$ cat config.mk
export PLATFORM = asap7
export DESIGN_NAME = config_chain_loader
export DESIGN_NICKNAME = d
export VERILOG_FILES = /design/src/rtl/config_chain_loader.sv
export SDC_FILE = /design/constraint.sdc
export NUM_CORES = 1
export LEC_CHECK = 0
export ABC_AREA = 1
export BUFFER_PORTS_ARGS = -buffer_cell BUFx2_ASAP7_75t_R
export CORE_MARGIN = 1
export CORE_UTILIZATION = 31
export CORNER = BC
export CTS_CLUSTER_DIAMETER = 20
export DETAILED_ROUTE_END_ITERATION = 10
export GPL_ROUTABILITY_DRIVEN = 1
export HOLD_SLACK_MARGIN = 8.0
export PLACE_DENSITY = 0.52
export SLEW_MARGIN = 15
export SYNTH_ARGS = -nofsm -noshare
export SYNTH_HDL_FRONTEND = slang
export SYNTH_SLANG_ARGS = --single-unit
$ cat constraint.sdc
# times in ps, capacitances in fF
create_clock -name clock -period 207 [get_ports clock]
set_input_delay 20.7 -clock clock [delete_from_list [all_inputs] [get_ports clock]]
set_output_delay 20.7 -clock clock [all_outputs]
set_load 3 [all_outputs]
$ cat src/rtl/config_chain_loader.sv
// rtl/config_chain_loader.sv - serial config loader with even-parity check and atomic commit to the routing mux selectors
module config_chain_loader #(
    parameter int CONFIG_WIDTH = 24,
    parameter int COUNT_WIDTH  = $clog2(CONFIG_WIDTH + 1)
) (
    input  logic                    clock,
    input  logic                    nreset,
    input  logic                    start,
    input  logic                    bit_in,
    input  logic                    bit_valid,
    output logic                    bit_ready,
    output logic [CONFIG_WIDTH-1:0] config_out,
    output logic                    config_valid,
    output logic                    commit,
    output logic                    busy,
    output logic                    error
);

    localparam logic [1:0] ST_IDLE  = 2'd0;
    localparam logic [1:0] ST_LOAD  = 2'd1;
    localparam logic [1:0] ST_ERROR = 2'd2;

    localparam logic [COUNT_WIDTH-1:0] FRAME_BITS = COUNT_WIDTH'(CONFIG_WIDTH);

    logic [1:0]              state;
    logic [CONFIG_WIDTH-1:0] staging;
    logic [COUNT_WIDTH-1:0]  count;
    logic                    parity;

    // Handshake and status are pure state decodes, so bit_ready never depends on bit_valid.
    assign bit_ready = (state == ST_LOAD);
    assign busy      = (state == ST_LOAD);
    assign error     = (state == ST_ERROR);

    always_ff @(posedge clock or negedge nreset) begin
        if (!nreset) begin
            state        <= ST_IDLE;
            staging      <= '0;
            count        <= '0;
            parity       <= 1'b0;
            config_out   <= '0;
            config_valid <= 1'b0;
            commit       <= 1'b0;
        end else begin
            commit <= 1'b0;
            if (start) begin
                // Start always (re)opens a clean frame; a bit offered alongside it is dropped.
                state   <= ST_LOAD;
                staging <= '0;
                count   <= '0;
                parity  <= 1'b0;
            end else if (state == ST_LOAD && bit_valid) begin
                if (count < FRAME_BITS) begin
                    staging <= {staging[CONFIG_WIDTH-2:0], bit_in};
                    parity  <= parity ^ bit_in;
                    count   <= count + COUNT_WIDTH'(1);
                end else if ((parity ^ bit_in) == 1'b0) begin
                    config_out   <= staging;
                    config_valid <= 1'b1;
                    commit       <= 1'b1;
                    state        <= ST_IDLE;
                end else begin
                    state <= ST_ERROR;
                end
            end else if (state != ST_LOAD && state != ST_ERROR && state != ST_IDLE) begin
                state <= ST_IDLE;
            end
        end
    end

endmodule

==> results of run 1 <==
cells in the final DEF (no fill, tap or decap):
cell type and instances:
AOI21x1 5, AO21x1 2, BUFx3 9, BUFx2 43
INVx1 60, AND2x2 1, INVx2 2, OA211x2 1
OR3x1 1, NAND2x2 37, NOR2x1 8, XOR2x2 1
TIEHIx1 58, BUFx8 1, BUFx6f 3, INVx3 1
OR4x1 24, AND3x1 1, NAND3x1 25, NAND2x1 69
NAND3x2 1, OAI21x1 4, BUFx4 9, DFFASRHQNx1 58
NOR2x2 2
state kept, by name, summed over array words and instances, names as in the netlist:
name,flops
state,2
staging,24
commit,1
count,5
parity,1
config_out,24
config_valid,1
routing by layer:
metal,global-route usage,wire length [um]
M6,0,0
M7,0,0
M2,0.110,314
M4,0.0167,53
M5,0.0225,28
M3,0.0996,385
path summary, 6_finish.rpt:
path	start	endpoint	slack [ps]	cells after the start
worst max-delay path	state[1]	staging[14]	13	5
worst min-delay path	nreset	config_out[12]	15	4
worst max register to register	state[1]	staging[14]	13	5
worst min register to register	config_valid	config_valid	38	1
max in group asynchronous	nreset	config_out[5]	168	4
min in group clock	bit_valid	state[0]	15	5
kinds of logic (layout without fill, tap and decap cells):
logic type      count (synthesis)  count (layout)  synth area share
buf+inv                        79             128            0.0952
simple gates                  169             169             0.409
other cells                     1              58          0.000921
compound gates                 12              12            0.0282
xor+xnor                        1               1           0.00338
flops                          58              58             0.463
report_power, final:
group / switching, W / internal [W] / total [W]
clock: 0.000143 / 0.000149 / 0.000292
combinational: 0.0000755 / 0.0000246 / 0.000100
sequential: 0.00000957 / 0.000252 / 0.000262
total: 0.000228 / 0.000426 / 0.000654
area by class of cell:
| type | instances | area [um^2] |
|---|---|---|
| Fill cell | 778 | 93.2 |
| Sequential cell | 58 | 22.0 |
| Multi-Input combinational cell | 182 | 20.9 |
| Timing Repair Buffer | 51 | 4.07 |
| Inverter | 63 | 2.81 |
| Tap cell | 90 | 2.62 |
| Tie cell | 58 | 2.54 |
| Clock buffer | 14 | 1.39 |
worst max-delay path, cell delays in order, from the launching register on:
cell and delay [ps]:
DFFASRHQNx1 59, NAND3x2 37, OAI21x1 17, INVx3 33
NAND2x1 12, NAND2x1 12
repair_timing:
| action | 4_1_cts | 5_1_grt |
|---|---|---|
| setup buffers | 0 | 0 |
| hold buffers | 6 | 0 |
| hold endpoints to repair | 61 | 0 |
through the flow:
stage	power, W	setup WS (ps)	utilization	hold WS [ps]
3_5_place_dp	0.000367	17.7	0.365	37.7
4_1_cts	0.000662	14.9	0.377	14.2
5_1_grt	0.000684	5.02	0.377	13.8
6_report	0.000654	13.5	0.377	14.8
3_3_place_gp	0.000366	20.4	0.365	37.5
2_1_floorplan	0.000347	12.4	-	3.80
==> summary.md, run 1 <==
Critical path capture point type: a flip-flop. The run finished with clean final reports. Clock skew on the completed layout was measured at 2.48 ps.

The final count of hold timing violations is 0. The sum of routed wire length over all layers was 782 um. After detailed placement, the design holds a cell count of 496. Setup repair after global routing left no endpoint under its margin. The gate count after technology mapping is 320. At the pin with the least slew margin, the transition time is 85.4 ps. The routed layout has 2818 vias.

The total DRC errors in the routed layout was 0; the total grt overflow was 0. Power spread over the standard cell area amounts to 11600 mW/mm^2. The root buffer cell is BUFx4.

The number of pins exceeding their max-slew limit in the final report was 0; the highest attainable clock frequency was 5170 MHz. Summing every instance area after synthesis gives 47.5 um^2. Measured along the x axis, the die boundary spans 14.4 um. After the last flow step, the layout net total stands at 428. After detailed routing, the number of vias per cell comes to 5.46. Each instance of the synthesized netlist takes up on average 0.148 um^2. The tools report the final RePlAce weighted congestion as 0.507. STA classifies the critical path startpoint as a flip-flop. Counting the buffers created by CTS gives 9. TritonCTS built the clock tree. The number of antenna-violating nets in the routed design is 0, and the area added between synthesis and finish is 18.7%. The total iterations of the first detailed-routing run came out at 3. The tools report the headroom to the max-slew limit as 0.733.

Fraction of synthesized cell area taken by the top area cell type: 0.463. The sum of net half-perimeters after detailed placement was 523 um. The clock reaches the later pin of the worst-skew pair after 45 ps. The largest area contributor in the synthesized netlist is DFFASRHQNx1. The number of warnings reported in the yosys synthesis log was 1; the pin count of the biggest net entering global routing was 59.

Pin placement for this block handled 34 I/O pins. The initial core utilization was 0.317. Sorting the synthesized cells by area gives the leading types as DFFASRHQNx1 (46%), NAND2x1 (13%), NAND2x2 (11%). The type of the worst setup path was reg2reg. Share of flip-flops with an asynchronous set or reset: 1.00. In this run the number of H-tree levels came out at 3.

The run gives 0.0507 as the total global routing track utilization. The cell area after placement is 54.5 um^2, and the maximum vdd drop is 0.00233 V. In this run the static leakage power is 27.1 nW. The logs give 207 um^2 for the area of the die and 0 for the reported max-cap violation count.

In the post-synthesis netlist, the cell with the most instances is NAND2x1. For this run, the leading register cell type out of synthesis is DFFASRHQNx1. At the worst endpoint, the required time is 237 ps.

The netlist uses 24 different library cells. First-pass GRT wire length: 1.35 mm. For this block, the initial DRC count from the detailed router was 93. For the via count of the first global-routing pass, the log shows 2820. The logs give 0 for the antenna diode count and 0 for the number of endpoints failing setup at the final stage. The floorplan has 45 rows.

After synthesis, the most frequently instantiated cells are NAND2x1 (69), INVx1 (60), DFFASRHQNx1 (58). The number of buffer cells added on primary ports came out at 33. Fraction of layout cells with a size suffix above 1: 0.261. Counting flops and latches in the post-synthesis netlist gives 58. The die is 14.4 um tall.

The number of buffers on the longest clock path was 2. For the finished layout, the period the worst path requires is 194 ps. The arrival time of the worst setup path was 224 ps; the clock sink total was 58. Once layout is complete, the cells apart from fillers number 516. Fraction of the cycle the final worst path needs: 0.935. After detailed routing, the average wire length per cell comes to 1.52 um.

The logs give 0 ps for the summed negative setup slack over all endpoints and 0 for the count of instances resized after the clock tree is built. The min-delay analysis places its worst path in the category in2async. Along the worst path, the maximum fanout reaches 24. The clock transition at the registers of the reported paths is 14 ps, and the floorplan core area is 150 um^2.

Share of synthesized area occupied by flip-flops and latches: 0.463. The finished cells cover 56.4 um^2.
Power figures use the tool's default switching activity.
==> run 2: changes to the inputs <==
- CORE_UTILIZATION: 31 -> 40
- PLACE_DENSITY: 0.52 -> 0.62
==> summary.md, run 2 (synthesized netlist as in run 1, its figures left out) <==
The flow ran to the end, and the final reports show no timing, DRC or antenna violations. The logs give 2837 for the total number of vias and 0.115 for the M3 routing resource usage after global routing. The library cell used most frequently in the layout, excluding fill and tap cells, is NAND2x1.

For the post-CTS setup buffer count, the log shows 0. Setup repair after global routing left no endpoint under its margin. The first global-routing pass estimated 1.26 mm of wire.

In this run the worst path has a maximum fanout of 10. The sum of net half-perimeters after detailed placement was 498 um; the summed negative setup slack over all endpoints was 0 ps. For the sequential fraction of design power, the log shows 0.352. The run gives 0 as the total DRC errors in the routed layout. The via count of the first global-routing pass was 2738; the reported max-cap violation count was 0. Based on the critical path, the design can be clocked at up to 5300 MHz. After clock tree synthesis, the clock-pin slew on the worst setup and hold paths is 16 ps. In this design, the largest share of critical-path delay is due to simple AND/OR/NAND/NOR gates. The sum of routed wire length over all layers is 733 um, and the critical path data required time is 239 ps. TritonCTS built the clock tree.

The critical path goes through NAND3x2 -> NOR2x2 -> NAND2x2 -> BUFx3 -> NAND2x2 -> NAND2x2. Clock sink total: 58. The average via count per standard cell works out to 5.58. The floorplan step defined a die boundary enclosing 166 um^2. Die extent in x: 12.9 um. In this run the most used layer during global routing was M2. The library cells used most frequently in the layout, excluding fill and tap cells, are NAND2x1 (69), INVx1 (60), DFFASRHQNx1 (58), TIEHIx1 (58), BUFx2 (41). The maximum vdd drop is 0.00571 V, and the switching power share of the total is 0.333. The number of clock buffers inserted by TritonCTS was 9; the total iterations of the first detailed-routing run was 2.

Cell depth of the worst setup path: 6. Measured in cells, the most critical reg-to-reg path has a length of 6. At the worst endpoint, the arrival time is 220 ps.

The number of buffer cells added on primary ports is 33, and the clock latency reported for the late side of the worst-skew pair is 45 ps. The internal cell power was 0.000495 W. The net count of the finished layout is 428. The core region is 117 um^2. The number of standard cells in the final layout excluding fillers is 508, and the number of buffers on the longest clock path is 2. 34 I/O pins were placed. In this run the static leakage power is 27.6 nW. The run gives 0.0149 as the fraction of M4 tracks used by global routing.

The cell with the biggest individual delay on the critical path is DFFASRHQNx1. Clock tree synthesis selected as its root buffer the cell BUFx4. The headroom to the max-slew limit was 0.751; the post-route cell area was 56.7 um^2. Worst hold-check path type: in2reg.

Once the clock tree was built, the resizer swapped 0 gates to a different size. Entering global routing, the biggest net connects 35 pins. Critical path capture point type: a flip-flop. In this run the power density over the cells is 13100 mW/mm^2. The antenna diode count was 0; the average wire per cell in the routed design was 1.44 um. The tools report the kind of start point of the critical path as a flip-flop. The M2 global-route usage came out at 0.128.

The number of endpoints failing setup at the final stage was 0; the final RePlAce weighted congestion was 0.525. The number of antenna-violating nets in the routed design is 0. The type of the worst setup path is reg2reg.

The area added between synthesis and finish is 19.3%. Part of the power in combinational logic: 0.136. The fraction of layout cells with a size suffix above 1 was 0.264; the total grt overflow was 0. The tools report the final count of hold timing violations as 0. Counting instances, the worst hold path has a depth of 5.

The tools report the final setup skew as 2.57 ps. The floorplan step set the die height to 12.9 um. The fraction of the cycle the final worst path needs is 0.911.

The switching power is 0.000247 W. The number of pins exceeding their max-slew limit in the final report is 0, and the measured slew at the worst slew-check pin is 79.6 ps. The sum of buffers and inverters on the critical path was 1; the total global routing track utilization was 0.0585. The floorplan has 40 rows. After detailed placement, the design holds a cell count of 484. The largest registers in the layout are config_out: 24 flops, staging: 24 flops, count: 5 flops. The H-tree generated during clock tree synthesis spans 3 levels.

For this block, the initial DRC count from the detailed router was 50. The cell occurring most often along the worst timing path was NAND2x2. The cell area after placement is 54.1 um^2, and the fraction of power consumed by the clock network is 0.512. In this design, the stage delay of the slowest critical-path cell is 60 ps. Counting I/O delays and the setup requirement, the final critical path takes 189 ps.

The initial core utilization was 0.405.
## run 2: cell types whose count changed in the layout (fill, tap and decap cells not counted), sizes merged
cell	change
BUF	-1
INV	+3
## run 2: layer usage
metal / wire length, um / up-vias / share of wire
M7: 0 / - / 0
M6: 0 / 0 / 0
M5: 30 / 0 / 0.041
M4: 58 / 29 / 0.079
M3: 360 / 127 / 0.49
M2: 284 / 1562 / 0.39
M1: - / 1119 / -
## run 2: timing repair
item / in CTS / in global routing
hold endpoints to repair: 27 / 2
hold buffers: 7 / 1
endpoints found under the setup margin: 0 / 0
## run 2: cell type report
class | instances | area [um^2]
Fill cell | 624 | 60.6
Tie cell | 58 | 2.54
Tap cell | 80 | 2.33
Inverter | 63 | 2.81
Clock inverter | 3 | 0.219
Sequential cell | 58 | 22.0
Clock buffer | 13 | 1.74
Timing Repair Buffer | 51 | 4.10
Multi-Input combinational cell | 182 | 20.9
## run 2: path summary, 6_finish.rpt
check,startpoint,end,slack (ps)
setup reg to reg,state[1],config_out[8],18
max in group asynchronous,nreset,staging[17],153
min in group asynchronous,nreset,config_out[1],18
hold reg to reg,config_valid,config_valid,39
setup / recovery,state[1],config_out[8],18
hold / removal,bit_valid,state[0],14
## run 2: stage by stage
stage | setup WS, ps | total power [W] | utilization | hold WS [ps]
floorplan | 12.4 | 0.000347 | - | 3.80
global placement | 24.8 | 0.000366 | 0.462 | 35.6
detailed placement | 22.3 | 0.000366 | 0.462 | 35.1
CTS | 18.4 | 0.000749 | 0.483 | 11.5
global route | 11.4 | 0.000768 | 0.483 | 12.2
finish | 18.4 | 0.000743 | 0.483 | 14.2
## run 2: power groups by stage
stage / combinational (W) / clock (W) / sequential [W]
final: 0.000101 / 0.000380 / 0.000261
after CTS: 0.000101 / 0.000387 / 0.000261
after floorplan: 0.0000799 / 0 / 0.000267
after global routing: 0.000107 / 0.000399 / 0.000262
after global placement: 0.0000975 / 0 / 0.000268
after detailed placement: 0.0000978 / 0 / 0.000268
## run 2: worst min-delay path, cell delays in order
cell and delay [ps]:
BUFx2 14, INVx1 5, OA211x2 21, INVx1 6, NAND2x1 5
==> run 3: changes to the inputs <==
- CTS_BUF_LIST: default -> BUFx8_ASAP7_75t_R
- clock period: 207 -> 240 ps (I/O delays scaled with it)
==> summary.md, run 3 (synthesized netlist as in run 1, its figures left out) <==
The flow ran to the end, and the final reports show no timing, DRC or antenna violations. The via count of the first global-routing pass came out at 2698. TritonCTS built the clock tree. The path class of the tightest hold or removal check is in2reg. For this design the static power due to leakage is 27.2 nW. The most frequent standard cell in the layout excluding fill and tap cells was NAND2x1.

Data on the critical path is required at its endpoint by 265 ps. The top cell types in the final layout, fill and taps aside, are NAND2x1 (69), INVx1 (60), DFFASRHQNx1 (58), TIEHIx1 (58), NAND2x2 (37). The worst-path maximum fanout is 11, and the maximum vdd drop is 0.00570 V. The final layout contains routed wiring with a total length of 730 um. The count of nets after finishing is 420, and the sum of buffers and inverters on the critical path is 1. The fraction of power consumed by the clock network was 0.515.

At the later pin of the worst-skew pair, clock insertion delay measures 39 ps. The tools report the total iterations of the first detailed-routing run as 2. Power comes to 0.000637 W. The endpoint identified for the worst register-to-register timing path is config_out[12]. For the clock sink total, the log shows 58.

The kind of start point of the critical path is a flip-flop. The headroom to the max-slew limit was 0.349. The most numerous cell type found on the critical path is NAND2x2.

In this run the vertical extent of the chip is 12.9 um. The final count of hold timing violations is 0, and the area added between synthesis and finish is 17.8%. The initialized floorplan defines 40 standard-cell rows.

The die extent in x came out at 12.9 um. The number of pins exceeding their max-slew limit in the final report was 0. The number of buffer cells added on primary ports is 33, and the number of buffers on the longest clock path is 2. For this run, the top clock speed supported by timing is 4820 MHz. Critical path capture point type: a flip-flop. The tools report the least setup slack across all paths after layout as 32.7 ps. For the total global routing track utilization, the log shows 0.0584. The startpoint of the most critical register-to-register path is state[1].

The fraction of the cycle the final worst path needs is 0.864. In this run the standard cell core region covers 117 um^2. In the final layout, the registers with the most flip-flops are config_out: 24 flops, staging: 24 flops, count: 5 flops. The average wire per cell in the routed design is 1.47 um. For this design, the slowest cell found on the critical path is DFFASRHQNx1. The start point of the critical path is state[1]. Summed over all failing endpoints, the final setup total negative slack is 0 ps. Cell internal power was estimated by the tool at 0.000429 W. The worst setup slack before clock tree synthesis was 35.3 ps. In the routed layout, each cell is associated on average with a via count of 5.61. Entering global routing, the biggest net connects 59 pins. The logs give 0.356 for the sequential fraction of design power and 0 for the total DRC errors in the routed layout. For the slack of the worst reg-to-reg path, the log shows 33 ps. The largest stage delay on the critical path works out to 59 ps. Clock transition at the registers of the reported paths: 10 ps. The count of nets left with antenna violations once routing finished came out at 0.

The worst register-to-register path has a depth of 6. Buffers inserted during clock tree synthesis total 9. The measured slew at the worst slew-check pin works out to 208 ps. For the count of placed standard cells including taps, the log shows 482.

The cell family contributing the most delay on the critical path is simple AND/OR/NAND/NOR gates. For the final setup skew, the log shows 1.82 ps. The switching power share of the total was 0.327. Part of the power in combinational logic: 0.129.

In this run the power spent charging and discharging nets is 0.000208 W. The antenna diode count was 0; the area of the die was 166 um^2. The total number of vias was 2795.

The first-pass GRT wire length was 1.24 mm. 34 I/O pins were placed. The HPWL after detailed placement is 484 um.

Setup repair after global routing left no endpoint under its margin. The initial core utilization came out at 0.405. Routability-driven placement finished with a final weighted congestion of 0.523. Number of standard cells in the final layout excluding fillers: 498. The cell sitting at the root of the clock tree is a BUFx8. For the number of filler instances in the final layout, the log shows 605.

The run gives 0 as the reported max-cap violation count. For this run the aggregate overflow at the end of global routing stands at 0. Setup violations remaining at the end of the flow were counted as 0. After layout, the minimum clock period comes to 207 ps. The count of instances resized after the clock tree is built was 0; the number of H-tree levels was 3. The cell depth of the worst setup path is 6, and the number of DRC violations after detailed-routing iteration 0 is 105.

The critical path in this run is classified as reg2reg. The signal on the critical path passes through NAND3x2 -> NOR2x2 -> NAND2x2 -> BUFx6f -> NAND2x2 -> NAND2x2. The fraction of layout cells with a size suffix above 1 was 0.246; the total power divided by cell area was 11400 mW/mm^2.

STA puts the critical path data arrival time at 232 ps. The worst setup path endpoint is config_out[12].
==> run 3: stage by stage <==
stage | hold slack [ps] | util | instance area, um^2
after floorplan | 7.10 | - | 50.0
final | 17.1 | 0.477 | 56.0
after global placement | 37.5 | 0.459 | 53.8
after global routing | 16.7 | 0.477 | 56.0
after detailed placement | 37.9 | 0.459 | 53.8
after CTS | 16.3 | 0.477 | 56.0
==> run 3: tightest hold or removal path: stages <==
cell	delay (ps)
BUFx2	10
BUFx2	14
INVx2	11
NAND2x1	7
==> run 3: power by group through the flow <==
stage | combinational, W | sequential (W) | clock [W]
2_1_floorplan | 0.0000689 | 0.000231 | 0
3_3_place_gp | 0.0000809 | 0.000231 | 0
3_5_place_dp | 0.0000818 | 0.000231 | 0
4_1_cts | 0.0000826 | 0.000227 | 0.000333
5_1_grt | 0.0000874 | 0.000227 | 0.000345
6_report | 0.0000823 | 0.000227 | 0.000328
==> run 3: repair_timing <==
item                                   in CTS  in global routing
hold buffers                                2                  0
endpoints found under the hold margin       2                  0
setup buffers                               0                  0
==> run 3: cell type report <==
| cell class | count | area [um^2] | share of cell area |
|---|---|---|---|
| Clock inverter | 4 | 0.233 | 0.00417 |
| Tap cell | 80 | 2.33 | 0.0417 |
| Tie cell | 58 | 2.54 | 0.0453 |
| Inverter | 63 | 2.81 | 0.0503 |
| Timing Repair Buffer | 43 | 3.37 | 0.0602 |
| Sequential cell | 58 | 22.0 | 0.393 |
| Multi-Input combinational cell | 182 | 20.9 | 0.374 |
| Clock buffer | 10 | 1.75 | 0.0313 |
==> run 3: worst min-delay path by stage <==
stage	from	to	cells past startpoint
finish	start	state[0]	4
detailed placement	config_valid	config_valid	1
floorplan	nreset	commit	0
global route	start	state[0]	4
global placement	config_valid	config_valid	1
CTS	start	state[0]	4
==> run 3: metal layers <==
| metal | routed length [um] | vias to the layer above | GRT usage |
|---|---|---|---|
| M1 | - | 1101 | - |
| M6 | 0 | 0 | 0 |
| M3 | 366 | 120 | 0.113 |
| M5 | 24 | 0 | 0.0286 |
| M2 | 286 | 1547 | 0.130 |
| M7 | 0 | - | 0 |
| M4 | 53 | 27 | 0.0159 |
